==> src/rtl/neuron_loader.sv <==
// Byte-stream loader: routes N image bytes, N weight bytes and a 3-byte threshold.
// Optional trailing checksum byte when NEURON_LOADER_CHECKSUM_EN is defined.
module neuron_loader #(
  parameter int unsigned N     = 64,
  parameter int unsigned PTR_W = 6
) (
  input  logic             clk,
  input  logic             rst_n,
  input  logic             chip_sel,
  input  logic             wr_en,
  input  logic [7:0]       bus_data,
  output logic             ready,
  output logic             busy,
  output logic             img_wr_en,
  output logic             wgt_wr_en,
  output logic [PTR_W-1:0] wr_data_ptr,
  output logic [7:0]       wr_data,
  output logic [21:0]      threshold,
  output logic             threshold_ready,
  output logic             load_done,
  output logic             load_err
);

  // Counter also indexes the three threshold bytes, so it needs at least 2 bits.
  localparam int unsigned     CNT_W = (PTR_W > 2) ? PTR_W : 2;
  localparam logic [CNT_W-1:0] LAST = CNT_W'(N - 1);
`ifdef NEURON_LOADER_CHECKSUM_EN
  localparam int unsigned SH_W = 22;
`else
  localparam int unsigned SH_W = 16;
`endif

`ifdef NEURON_LOADER_CHECKSUM_EN
  typedef enum logic [2:0] {IDLE, LOAD_IMG, LOAD_WGT, LOAD_THR, CHECK, DONE} state_t;
`else
  typedef enum logic [2:0] {IDLE, LOAD_IMG, LOAD_WGT, LOAD_THR, DONE} state_t;
`endif

  state_t            r_state, w_next;
  logic [CNT_W-1:0]  r_cnt, w_cnt_nxt;
  logic [SH_W-1:0]   r_shadow, w_shadow_nxt;
  logic [21:0]       w_thr_new;
  logic              w_accept, w_img_we, w_wgt_we, w_commit;

  assign w_accept = chip_sel & wr_en & ready;

`ifdef NEURON_LOADER_CHECKSUM_EN
  logic [7:0] r_sum;
  logic       w_sum_ok, w_err;

  assign w_sum_ok  = (r_sum == bus_data);
  assign w_thr_new = r_shadow;

  always_ff @(posedge clk) begin
    if (!rst_n) begin
      r_sum    <= '0;
      load_err <= 1'b0;
    end else begin
      load_err <= w_err;
      if (w_accept) begin
        case (r_state)
          IDLE:                         r_sum <= bus_data;
          LOAD_IMG, LOAD_WGT, LOAD_THR: r_sum <= r_sum + bus_data;
          default:                      ;
        endcase
      end
    end
  end
`else
  // Top threshold byte arrives on the committing edge, so it is taken straight off the bus.
  assign w_thr_new = {bus_data[5:0], r_shadow[15:0]};
  assign load_err  = 1'b0;
`endif

  always_ff @(posedge clk) begin
    if (!rst_n) r_state <= IDLE;
    else        r_state <= w_next;
  end

  always_comb begin
    w_next = r_state;
    if (w_accept) begin
      case (r_state)
        IDLE:     w_next = (N == 1) ? LOAD_WGT : LOAD_IMG;
        LOAD_IMG: if (r_cnt == LAST) w_next = LOAD_WGT;
        LOAD_WGT: if (r_cnt == LAST) w_next = LOAD_THR;
`ifdef NEURON_LOADER_CHECKSUM_EN
        LOAD_THR: if (r_cnt == CNT_W'(2)) w_next = CHECK;
        CHECK:    w_next = w_sum_ok ? DONE : IDLE;
`else
        LOAD_THR: if (r_cnt == CNT_W'(2)) w_next = DONE;
`endif
        default:  ;
      endcase
    end
    if (r_state == DONE) w_next = IDLE;
  end

  always_comb begin
    ready        = (r_state != DONE);
    busy         = (r_state != IDLE);
    w_img_we     = 1'b0;
    w_wgt_we     = 1'b0;
    w_commit     = 1'b0;
    w_cnt_nxt    = r_cnt;
    w_shadow_nxt = r_shadow;
`ifdef NEURON_LOADER_CHECKSUM_EN
    w_err        = 1'b0;
`endif
    if (w_accept) begin
      case (r_state)
        IDLE, LOAD_IMG: begin
          w_img_we  = 1'b1;
          w_cnt_nxt = (r_cnt == LAST) ? '0 : r_cnt + CNT_W'(1);
        end
        LOAD_WGT: begin
          w_wgt_we  = 1'b1;
          w_cnt_nxt = (r_cnt == LAST) ? '0 : r_cnt + CNT_W'(1);
        end
        LOAD_THR: begin
          if (r_cnt == CNT_W'(0))      w_shadow_nxt[7:0]  = bus_data;
          else if (r_cnt == CNT_W'(1)) w_shadow_nxt[15:8] = bus_data;
`ifdef NEURON_LOADER_CHECKSUM_EN
          else                         w_shadow_nxt[21:16] = bus_data[5:0];
`else
          w_commit = (r_cnt == CNT_W'(2));
`endif
          w_cnt_nxt = (r_cnt == CNT_W'(2)) ? '0 : r_cnt + CNT_W'(1);
        end
`ifdef NEURON_LOADER_CHECKSUM_EN
        CHECK: begin
          w_commit = w_sum_ok;
          w_err    = !w_sum_ok;
        end
`endif
        default: ;
      endcase
    end
  end

  always_ff @(posedge clk) begin
    if (!rst_n) begin
      r_cnt           <= '0;
      r_shadow        <= '0;
      img_wr_en       <= 1'b0;
      wgt_wr_en       <= 1'b0;
      wr_data_ptr     <= '0;
      wr_data         <= '0;
      threshold       <= '0;
      threshold_ready <= 1'b0;
      load_done       <= 1'b0;
    end else begin
      r_cnt           <= w_cnt_nxt;
      r_shadow        <= w_shadow_nxt;
      img_wr_en       <= w_img_we;
      wgt_wr_en       <= w_wgt_we;
      threshold_ready <= w_commit;
      load_done       <= w_commit;
      if (w_img_we || w_wgt_we) begin
        wr_data_ptr <= r_cnt[PTR_W-1:0];
        wr_data     <= bus_data;
      end
      if (w_commit) threshold <= w_thr_new;
    end
  end

endmodule
==> config.mk <==
export PLATFORM = ihp-sg13g2
export DESIGN_NAME = neuron_loader
export DESIGN_NICKNAME = d
export VERILOG_FILES = /design/src/rtl/neuron_loader.sv
export SDC_FILE = /design/constraint.sdc
export NUM_CORES = 1
export LEC_CHECK = 0
export BUFFER_PORTS_ARGS = -buffer_cell sg13g2_buf_2
export CORE_UTILIZATION = 26
export DETAILED_ROUTE_END_ITERATION = 10
export GPL_ROUTABILITY_DRIVEN = 1
export GPL_TIMING_DRIVEN = 0
export SYNTH_ARGS = -nofsm -noshare
export SYNTH_HDL_FRONTEND = slang
export SYNTH_SLANG_ARGS = --single-unit
==> constraint.sdc <==
create_clock -name clk -period 3 [get_ports clk]
set_input_delay 0 -clock clk [delete_from_list [all_inputs] [get_ports clk]]
set_output_delay 0 -clock clk [all_outputs]
set_load 0.03 [all_outputs]
# Word-level counts from Yosys, hierarchy flattened

Index checks and enable logic that the tools add are counted.

Bits in registers: 64
Bits in latches: 0
Bits in writable memories: 0
Memory bits (read-only): 0
Input port bits: 12
Output and inout bits: 43
Word-level logic and storage cells: 52
Memories kept: 0

Add/sub/neg operators: 1
Multiply operators: 0
Div/mod/pow operators: 0
$lt $le $gt $ge: 0
Equal/unequal tests: 11
Shift-type cells: 0
Mux-type cells: 13
Bitwise gates (word level): 4
Reduce and logical (&&, ||, !) cells: 13

Operators with widths:

| operator                                             | count |
|---|---|
| two-way mux 6 bit                                    | 2 |
| one-hot mux 3 bit (4 select lines)                   | 1 |
| one-hot mux 6 bit (2 select lines)                   | 1 |
| two-way mux 3 bit                                    | 3 |
| adder 6 x 1 -> 6 bit (second input constant)         | 1 |
| equality test 3 x 2 -> 1 bit (second input constant) | 2 |
| equality test 6 x 1 -> 1 bit (second input constant) | 1 |
| equality test 6 x 2 -> 1 bit (second input constant) | 1 |
| equality test 6 bit (second input constant)          | 1 |
| zero test 6 bit                                      | 1 |
| two-way mux 1 bit                                    | 6 |
| != test 2 bit (second input constant)                | 3 |
| AND reduction 5 bit                                  | 1 |
| AND reduction 4 bit                                  | 1 |
| nonzero test 4 bit                                   | 1 |
| OR reduction 2 bit                                   | 2 |
| equality test 3 x 1 -> 1 bit (second input constant) | 1 |
| equality test 3 bit (second input constant)          | 1 |
| zero test 3 bit                                      | 1 |
| != test 3 bit (second input constant)                | 1 |
| AND reduction 3 bit                                  | 1 |
| nonzero test 3 bit                                   | 1 |
| OR reduction 3 bit                                   | 1 |
| bitwise AND 1 bit                                    | 2 |
| other kinds (4)                                      | 5 |

# Longest topological paths before layout

Gate-level depths: netlist of the first run.

Word-level depth: 5
Gate-level depth with buffers: 7
Mapped depth without buffers: 4

# Worst setup path before layout of the first run

No wires, ideal clock.

Path kind: register to register
Start point: reg r_cnt[2]
End point: reg r_shadow[5]
Library setup time: 127 ps
Arrival time: 1029 ps
Required time: 2873 ps
Slack: 1844 ps
Cell stages (with the launch flop): 7
Path buffers: 2
Clock period less this slack: 1156 ps
Cells stage by stage: dfrbpq_1 -> or4_1 -> buf_4 -> nor4_2 -> buf_8 -> nand3_1 -> o21ai_1

Cells in the longest elaborated chain, start to end: 2

Ends and longest elaborated chain:

| element                              | line | source |
|---|---|---|
| start: declaration                   | 40   | `logic [CNT_W-1:0] r_cnt, w_cnt_nxt;` |
| start signal: assignment             | 153  | `r_cnt <= w_cnt_nxt;` |
| zero test 6 bit                      | 121  | `if (r_cnt == CNT_W'(0)) w_shadow_nxt[7:0] = bus_data;` |
| AND reduction 3 bit (no source line) | --   |  |
| end signal: assignment               | 154  | `r_shadow <= w_shadow_nxt;` |
| end: declaration                     | 41   | `logic [SH_W-1:0] r_shadow, w_shadow_nxt;` |

Every way passes these cells.
A chain may end at the register's enable or synchronous reset.

# Final worst setup path of the first run

Start point: reg r_cnt[3]
End point: reg load_done

Cells in the longest elaborated chain, start to end: 3

Ends and longest elaborated chain:

| element                      | line | source |
|---|---|---|
| equality test 6 x 2 -> 1 bit | 126  | `w_commit = (r_cnt == CNT_W'(2));` |
| two-way mux 1 bit            | 111  | `case (r_state)` |
| two-way mux 1 bit            | 110  | `if (w_accept) begin` |
| end signal: assignment       | 158  | `load_done <= w_commit;` |
| end: declaration             | 20   | `output logic load_done,` |

Every way passes these cells.

==> run_results.csv, run 1 <==
group,metric,value,unit
outcome,status,"finished with violations",
outcome,violations,"max-fanout violations",
placement,portBuffers,52,
timing,final.setup.tns,0,ns
timing,period_share,0.565,
yosys,yosysMostFrequentCell,"dfrbpq_1",
clock_network,cts_buffer_depth,2,
routing,post-route-drc-count,0,
routing,detail-route-antenna-nets,0,
routing,drtIter0Drc,80,
yosys,yosys-top-cells-area,"dfrbpq_1 (59%), nand2_1 (7.6%), a21oi_1 (6.8%)",
critical_path,critPathLaunchType,"register",
global_route,top_usage_layer,"Metal2",
clock_network,cts_sinks,64,
global_route,grt_usage,0.0484,
placement,post-place-ws,1.31,ns
yosys,synthTopCellsByCount,"dfrbpq_1 (64), nand2_1 (56), a21oi_1 (40), nand2b_1 (39), o21ai_1 (18)",
timing,tightest_slew,0.381,ns
yosys,synth_largest_area_cell,"dfrbpq_1",
clock_network,hold_buffers,10,
yosys,syn_area_per_cell,17.6,µm²
power_and_ir_drop,power_density,319,nW/µm²
clock_network,clk_pin_slew,0.03,ns
critical_path,worst_setup_path_end_kind,"register",
timing,drv_slew,0,
yosys,ys_types,23,
layout,fin_util,0.367,
routing,dr.pass1.iters,4,
layout,fin_nets,478,
routing,drt-total-wl,10.7,mm
critical_path,path_max_fanout,8,
clock_network,h-tree-depth,4,
die,initial_utilization,0.267,
placement,gp_congestion,0.514,
worst_hold_path,min_path_type,"in2reg",
die,rows,37,
die,core_area,19900,µm²
yosys,syn_area,5330,µm²
routing,vias_per_cell,5.16,
layout,fill_cells,1280,
die,io_pins,55,
die,nWellTaps,0,
timing,worst_slack,1.30,ns
run,drv_cap,0,
global_route,use_metal2,0.114,
global_route,antenna_found_initial,0,
yosys,synth-main-ff-cell,"dfrbpq_1",
clock_network,cts_setup_buffers,0,
die,die_width,178,µm
timing,setup_violations,0,
timing,drv_fanout,1,
clock_network,cts_resized,0,
power_and_ir_drop,p_leak,828,nW
power_and_ir_drop,finalPower,2.34,mW
timing,relSlewSlack,0.848,
global_route,grt_overflow,0,
layout,area_delta_synth_final,37.3,%
yosys,synth.top_cell.area_share,0.588,
critical_path,path_class,"reg2reg",
yosys,synth_cells,302,
critical_path,crit_arrival,1.87,ns
clock_network,clk_latency,0.29,ns
routing,vias,2395,
yosys,ys_seq_area_frac,0.588,
yosys,ys_seq_elements,64,
timing,finClkSkew,0.00396,ns
die,dieArea,31700,µm²
power_and_ir_drop,vdd_ir_drop_max,2.72,mV
global_route,grt_pass1_vias,2534,
placement,hpwl,8.55,mm
routing,wl_per_cell,23.1,µm
clock_network,cts_tree,"built",
layout,insertedDiodeCount,0,
clock_network,cts_root_buffer,"buf_8",
global_route,gr-usage-metal4,0,
global_route,use_metal3,0.0824,
layout,layout-drive-gt1-share,0.175,
timing,period_needed,1.70,ns
global_route,grt_pass1_wl,16.7,mm
die,die_y,178,µm
critical_path,worstPathRequired,3.17,ns
yosys,ys_warn_count,1,
global_route,grt_max_degree,17,
timing,fmax,590,MHz
clock_network,numCtsBuffers,17,
timing,grt_setup_unrepaired,"false",
timing,hold_violations,0,
==> through the flow <==
stage	cell area (µm²)	cells	hold slack, ns
global route	7320	464	0.122
detailed placement	6400	437	0.211
CTS	7320	464	0.0989
finish	7320	464	0.102
global placement	6260	417	0.210
floorplan	5790	365	0.0987
==> per-layer routing <==
layer	part of all wire	routed length, µm
Metal5	0	0
Metal4	0.0068	73
Metal3	0.47	5000
Metal2	0.53	5630
==> cell type report <==
class / instances / area (µm²) / area share
inverter: 6 / 32.7 / 0.00446
timing repair buffer: 82 / 780 / 0.107
sequential: 64 / 3140 / 0.429
tie: 65 / 472 / 0.0645
multi-input combinational: 207 / 1850 / 0.253
clock buffer: 17 / 749 / 0.102
buffer: 23 / 296 / 0.0404
==> placed cells by master (no fill, tap or decap) <==
master         Yosys  layout
a21oi_1           40      40
and4_1             2       2
buf_1             14      34
buf_16             0      16
buf_2              0      52
buf_4              2       2
buf_8              7       8
dfrbpq_1          64      64
dlygate4sd3_1      0      10
inv_1              6       6
nand2_1           56      56
nand2b_1          39      39
nand3_1           17      17
nand3b_1           2       2
nand4_1            1       1
nor2_1            11      11
nor2b_1            2       2
nor3_1             8       8
nor4_1             1       1
nor4_2             3       3
o21ai_1           18      18
or3_1              2       2
or4_1              1       1
tiehi              1      64
tielo              1       1
xnor2_1            4       4
==> final timing paths <==
check	from	to	slack, ns	cells after the start
worst max register to register	r_cnt[3]	load_done	1.30	8
worst min-delay path	chip_sel	r_cnt[5]	0.10	6
worst max-delay path	r_cnt[3]	load_done	1.30	8
worst min register to register	r_shadow[12]	threshold[12]	0.29	2
==> power by group <==
| part | total (mW) | switching, mW | internal, mW |
|---|---|---|---|
| Clock | 1.09 | 0.291 | 0.796 |
| Combinational | 0.0770 | 0.0484 | 0.0286 |
| Sequential | 1.17 | 0.00456 | 1.17 |
| Total | 2.34 | 0.344 | 1.99 |
==> cells by family after synthesis <==
| logic type | count (synthesis) | synth area share |
|---|---|---|
| XOR/XNOR | 4 | 0.0109 |
| other | 2 | 0.00272 |
| AND/OR/NAND/NOR | 145 | 0.238 |
| AO/OA/AOI/OAI | 58 | 0.0987 |
| buffers and inverters | 29 | 0.0616 |
| flip-flops | 64 | 0.588 |
==> worst max-delay path, cell delays in order, from the launching register on <==
cell and delay [ns]:
dfrbpq_1 0.22, or4_1 0.22, buf_4 0.10, nor4_2 0.16, buf_4 0.14, buf_1 0.23, buf_8 0.14, buf_1 0.18
and4_1 0.19
==> registers in the layout, summed over array words and instances (netlist names) <==
signal,count
r_shadow,16
img_wr_en,1
wgt_wr_en,1
wr_data_ptr,6
r_cnt,6
threshold,22
wr_data,8
load_done,1
r_state,3
No activity file was read; power rests on OpenSTA's default activity.
==> run 2: changes to the inputs <==
- ABC_AREA: not set -> 1
- clock period: 3 -> 1.4 ns (I/O delays scaled with it)
==> run 2 against run 1 <==
  * The run still ends with max-fanout violations unresolved
  * Clock power rose by 110%
  * Sequential power rose by 120%
  * Global-route usage rose by 0.23 points
  * Highest routed layer unchanged
==> run_results.csv, run 2 <==
group,metric,value,unit
clock_network,h-tree-depth,4,
layout,top_register,"threshold",
die,dieArea,31300,µm²
critical_path,crit_start,"r_cnt[1]",
clock_network,cts_buffer_depth,2,
layout,insertedDiodeCount,0,
clock_network,cts_root_buffer,"buf_8",
yosys,syn_area_per_cell,16.9,µm²
clock_network,cts_tree,"built",
die,die_width,177,µm
placement,portBuffers,53,
clock_network,cts_setup_buffers,0,
routing,drt-total-wl,11.1,mm
placement,placed_area,6280,µm²
power_and_ir_drop,internal_power,4.31,mW
timing,finClkSkew,0.00325,ns
timing,drv_fanout,1,
yosys,ys_types,24,
global_route,grt_pass1_wl,17.3,mm
layout,layout-drive-gt1-share,0.223,
power_and_ir_drop,pwr-share-comb,0.045,
timing,period_needed,1.28,ns
yosys,synth_largest_area_cell,"dfrbpq_1",
routing,wl_per_cell,23.8,µm
layout,fill_cells,1264,
critical_path,worst_setup_path_end_kind,"register",
global_route,grt_overflow,0,
die,nWellTaps,0,
critical_path,reg2reg_from,"r_cnt[1]",
routing,vias,2389,
timing,tightest_slew,0.206,ns
layout,stdcell_count,466,
global_route,grt_pass1_vias,2480,
clock_network,clk_pin_slew,0.03,ns
placement,hpwl,8.83,mm
routing,detail-route-antenna-nets,0,
layout,top_regs,"threshold: 22 flops, r_shadow: 16 flops, wr_data: 8 flops",
critical_path,crit_arrival,1.45,ns
critical_path,reg2reg_slack,0.12,ns
yosys,synth_cells,309,
power_and_ir_drop,p_sw,0.804,mW
outcome,status,"finished with violations",
timing,relSlewSlack,0.918,
layout,area_delta_synth_final,37.3,%
layout,largest_reg_flops,22,
yosys,yosys-top-cells-area,"dfrbpq_1 (60%), a21oi_1 (8.7%), o21ai_1 (8.0%)",
timing,drv_slew,0,
routing,post-route-drc-count,0,
worst_hold_path,hp-start,"chip_sel",
timing,grt_setup_unrepaired,"false",
routing,dr.pass1.iters,4,
critical_path,r2r_end,"threshold[18]",
die,core_area,19700,µm²
yosys,ys_warn_count,1,
yosys,synth.top_cell.area_share,0.600,
die,die_y,177,µm
critical_path,critPathLaunchType,"register",
layout,final_cell_mix,"dfrbpq_1 (64), tiehi (64), buf_2 (60)",
power_and_ir_drop,power_density,712,nW/µm²
power_and_ir_drop,power.share.clock,0.458,
yosys,synthTopCellsByCount,"dfrbpq_1 (64), a21oi_1 (50), o21ai_1 (46), inv_1 (44), nor2_1 (25)",
global_route,antenna_found_initial,0,
timing,setup_violations,0,
yosys,ys_seq_area_frac,0.600,
yosys,yosysMostFrequentCell,"dfrbpq_1",
routing,vias_per_cell,5.13,
worst_hold_path,min_path_type,"in2reg",
power_and_ir_drop,p_leak,830,nW
worst_hold_path,holdPathStages,5,
clock_network,cts_sinks,64,
clock_network,clk_latency,0.29,ns
outcome,violations,"max-fanout violations",
routing,drtIter0Drc,114,
layout,fin_area,7180,µm²
critical_path,worstPathRequired,1.57,ns
timing,hold_violations,0,
run,drv_cap,0,
die,rows,37,
placement,dp_cells,441,
critical_path,path_max_fanout,8,
critical_path,rr_worst_depth,11,
critical_path,cp-endpoint,"threshold[18]",
global_route,grt_max_degree,17,
power_and_ir_drop,vdd_ir_drop_max,6.10,mV
yosys,ys_seq_elements,64,
timing,period_share,0.915,
placement,gp_congestion,0.466,
die,initial_utilization,0.265,
timing,fmax,780,MHz
critical_path,path_class,"reg2reg",
global_route,grt_usage,0.0507,
die,io_pins,55,
clock_network,numCtsBuffers,17,
yosys,syn_area,5230,µm²
power_and_ir_drop,switching_share,0.157,
yosys,synth-main-ff-cell,"dfrbpq_1",
power_and_ir_drop,seqPwrFrac,0.497,
layout,fin_nets,480,
power_and_ir_drop,finalPower,5.11,mW
[run 2: cell types whose count changed in the layout (fill, tap and decap cells not counted), moves of 14 or more]
| cell | delta |
|---|---|
| inv_1 | +38 |
| nand2b_1 | -38 |
| nand2_1 | -36 |
| o21ai_1 | +28 |
| buf_1 | -18 |
| nand3_1 | -15 |
| nor2_1 | +14 |
[run 2: layer usage]
layer | routed length (µm) | vias up | track usage | share of wire
Metal3 | 4700 | 27 | 0.0783 | 0.42
Metal4 | 110 | 0 | 0 | 0.0099
Metal2 | 6290 | 1060 | 0.130 | 0.57
Metal1 | - | 1302 | - | -
Metal5 | 0 | - | 0 | 0
[run 2: worst max-delay path: stages, from the launching register on]
cell,delay [ns]
dfrbpq_1,0.22
inv_2,0.06
nor2_2,0.06
nand3_1,0.12
inv_2,0.07
nand2_2,0.05
buf_4,0.08
buf_2,0.13
buf_8,0.10
buf_2,0.12
o21ai_1,0.11
a21oi_1,0.05
[run 2: repair_timing]
item,CTS,global route
resized for setup,2,5
cloned,0,0
setup endpoints to repair,11,18
hold buffers,8,0
pin swaps,0,1
endpoints found under the hold margin,30,0
[run 2: stage by stage]
stage	setup slack, ns	util	hold WS (ns)	TNS [ns]
finish	0.119	0.364	0.0129	0
global route	0.0164	0.364	0.0200	0
CTS	0.0245	0.363	0.00121	0
detailed placement	-0.0563	0.318	0.216	-0.251
global placement	0.374	0.312	0.211	0
floorplan	0.500	-	0.111	0
[run 2: power by group through the flow]
stage	registers, mW	logic, mW	clock network, mW
2_1_floorplan	2.58	0.110	0
3_3_place_gp	2.56	0.204	0
3_5_place_dp	2.56	0.214	0
4_1_cts	2.54	0.229	2.37
5_1_grt	2.54	0.259	2.45
6_report	2.54	0.232	2.34
[run 2: cell type report]
| type | instances | area [µm²] | share of cell area |
|---|---|---|---|
| Timing Repair Buffer | 77 | 744 | 0.104 |
| Tie cell | 65 | 472 | 0.0657 |
| Sequential cell | 64 | 3140 | 0.437 |
| Buffer | 17 | 247 | 0.0344 |
| Clock buffer | 17 | 749 | 0.104 |
| Multi-Input combinational cell | 176 | 1540 | 0.215 |
| Inverter | 50 | 290 | 0.0404 |
[run 2: how the worst min path moves through the flow]
| stage | to | slack (ns) |
|---|---|---|
| 2_1_floorplan | r_shadow[15] | 0.11 |
| 3_3_place_gp | r_shadow[6] | 0.21 |
| 4_1_cts | r_cnt[0] | 0.001 |
| 6_report | r_cnt[0] | 0.01 |
| 5_1_grt | r_cnt[0] | 0.02 |
| 3_5_place_dp | r_shadow[6] | 0.22 |
[run 2: cell families (layout without fill, tap and decap cells)]
group,Yosys count,count (layout),synth area share
flip-flops,64,64,0.600
other,2,65,0.00278
AO/OA/AOI/OAI,96,96,0.167
AND/OR/NAND/NOR,80,80,0.128
buffers and inverters,67,161,0.103
==> run 3: changes to the inputs <==
- BUFFER_PORTS_ARGS: -buffer_cell sg13g2_buf_2 -> -buffer_cell sg13g2_buf_4
==> run 3 against run 2 <==
  * The flow still finishes with violations (max-fanout violations)
  * Highest routed layer is now Metal5
  * Utilization grew 1.5 points
  * Sequential share of layout area shrank 1.7 points
  * Critical endpoint is now threshold[6]
  * Non-clock buffer count grew 1
  * Maximum frequency shrank 2.8%
  * Clock skew grew 0.012 ns
  * Largest power group unchanged
  * Global-route usage shrank 0.098 points
==> run_results.csv, run 3 (same netlist as run 2, synthesis figures left out) <==
group,metric,value,unit
outcome,status,"finished with violations",
outcome,violations,"max-fanout violations",
layout,fin_nets,481,
global_route,grt_overflow,0,
power_and_ir_drop,power.share.clock,0.457,
timing,relSlewSlack,0.919,
critical_path,reg2reg_from,"r_cnt[1]",
placement,portBuffers,53,
routing,wl_metal4,236,µm
global_route,grt_pass1_wl,16.8,mm
global_route,antenna_found_initial,0,
die,dieArea,31300,µm²
timing,drv_slew,0,
routing,dr.pass1.iters,4,
placement,post-place-ws,-0.0235,ns
clock_network,cts_tree,"built",
critical_path,crit_chain,"inv_2 -> nor2_2 -> nand3_1 -> inv_2 -> nand2_2 -> buf_4 -> buf_2 -> buf_8 -> buf_1 -> o21ai_1 -> a21oi_1",
critical_path,path_class,"reg2reg",
die,rows,37,
die,nWellTaps,0,
global_route,grt_max_degree,17,
layout,largest_reg_flops,22,
critical_path,r2r_end,"threshold[6]",
critical_path,cp.depth,11,
power_and_ir_drop,p_sw,0.802,mW
timing,grt_setup_unrepaired,"false",
clock_network,clk_latency,0.30,ns
clock_network,h-tree-depth,4,
power_and_ir_drop,p_leak,821,nW
clock_network,numCtsBuffers,17,
die,core_area,19700,µm²
layout,top_register,"threshold",
routing,detail-route-antenna-nets,0,
worst_hold_path,holdPathStages,5,
routing,post-route-drc-count,0,
critical_path,crit_slowest_cell,"dfrbpq_1",
global_route,grt_pass1_vias,2496,
timing,hold_violations,0,
routing,vias_per_cell,5.10,
global_route,grt_usage,0.0498,
placement,hpwl,8.62,mm
layout,layout-drive-gt1-share,0.218,
critical_path,reg2reg_slack,0.08,ns
timing,tightest_slew,0.202,ns
timing,worst_slack,0.0815,ns
timing,finClkSkew,0.0156,ns
critical_path,rr_worst_depth,11,
clock_network,cts_buffer_depth,2,
power_and_ir_drop,seqPwrFrac,0.495,
routing,wl_metal2,5.96,mm
critical_path,worst_setup_path_end_kind,"register",
timing,setup_violations,0,
critical_path,crit_top_cell,"inv_2",
die,initial_utilization,0.265,
layout,final_cell_mix,"dfrbpq_1 (64), tiehi (64), buf_4 (56)",
power_and_ir_drop,vdd_ir_drop_max,4.16,mV
worst_hold_path,hp-start,"chip_sel",
routing,metal3_wirelength,4.59,mm
timing,period_share,0.942,
critical_path,path_delay_family,"buffers and inverters",
timing,holdWs,0.0142,ns
timing,fmax,758,MHz
power_and_ir_drop,switching_share,0.156,
critical_path,worstPathBufferInverterCount,6,
die,die_y,177,µm
placement,gp_congestion,0.467,
die,io_pins,55,
routing,drtIter0Drc,113,
critical_path,crit_arrival,1.50,ns
timing,period_needed,1.32,ns
power_and_ir_drop,internal_power,4.33,mW
worst_hold_path,hold_path_end,"r_cnt[0]",
routing,wl_per_cell,23.2,µm
critical_path,critPathLaunchType,"register",
die,die_width,177,µm
critical_path,worstPathRequired,1.58,ns
run,drv_cap,0,
power_and_ir_drop,power_density,687,nW/µm²
layout,area_delta_synth_final,43.0,%
clock_network,cts_root_buffer,"buf_8",
worst_hold_path,min_path_type,"in2reg",
critical_path,crit_start,"r_cnt[1]",
clock_network,cts_sinks,64,
critical_path,path_max_fanout,8,
clock_network,clk_pin_slew,0.03,ns
layout,insertedDiodeCount,0,
power_and_ir_drop,pwr-share-comb,0.048,
critical_path,cpPeakStageDelay,0.22,ns
routing,drt-total-wl,10.8,mm
routing,routed.top_layer,"Metal5",
power_and_ir_drop,finalPower,5.13,mW
timing,drv_fanout,1,
layout,top_regs,"threshold: 22 flops, r_shadow: 16 flops, wr_data: 8 flops",
routing,vias,2384,
## run 3: cell count changes in the layout (fill, tap and decap cells not counted)
cell	previous run	this run
buf_2	60	6
dlygate4sd3_1	8	9
buf_4	4	56
buf_1	16	18
## run 3: power by group through the flow
stage / registers [mW] / clock network, mW / logic [mW]
floorplan: 2.58 / 0 / 0.110
global placement: 2.56 / 0 / 0.220
detailed placement: 2.56 / 0 / 0.230
CTS: 2.54 / 2.38 / 0.248
global route: 2.54 / 2.46 / 0.275
finish: 2.54 / 2.34 / 0.248
## run 3: area by class of cell
cell class	instances	area [µm²]
multi-input cells	176	1540
tie cells	65	472
repair buffers	78	1040
plain buffers	17	247
fillers	1240	12300
clock buffers	17	749
flip-flops and latches	64	3140
inverters	50	290
## run 3: timing repair
action	in CTS	in global routing
endpoints found under the hold margin	31	0
hold buffers	9	0
resized for setup	2	2
setup endpoints to repair	9	9
setup buffers	0	0
## run 3: per-stage QoR
step	area [µm²]	TNS, ns	util	instances
floorplan	5690	0	-	372
global placement	6460	0	0.327	425
detailed placement	6570	-0.0719	0.333	441
CTS	7470	0	0.379	467
global route	7480	0	0.379	467
finish	7480	0	0.379	467
## run 3: layer usage
| metal | track usage | vias up |
|---|---|---|
| Metal1 | - | 1316 |
| Metal2 | 0.129 | 1023 |
| Metal3 | 0.0753 | 41 |
| Metal4 | 0.000869 | 4 |
| Metal5 | 0 | - |
## run 3: worst register-to-register path, stage delays in order (launching register included)
cell,delay (ns)
dfrbpq_1,0.22
inv_2,0.06
nor2_2,0.06
nand3_1,0.12
inv_2,0.07
nand2_2,0.05
buf_4,0.08
buf_2,0.13
buf_8,0.10
buf_1,0.14
o21ai_1,0.14
a21oi_1,0.05
## run 3: worst max-delay path by stage
stage,end
detailed placement,wr_data_ptr[4]
global route,threshold[11]
finish,threshold[6]
CTS,threshold[20]
floorplan,threshold[10]
global placement,threshold[11]
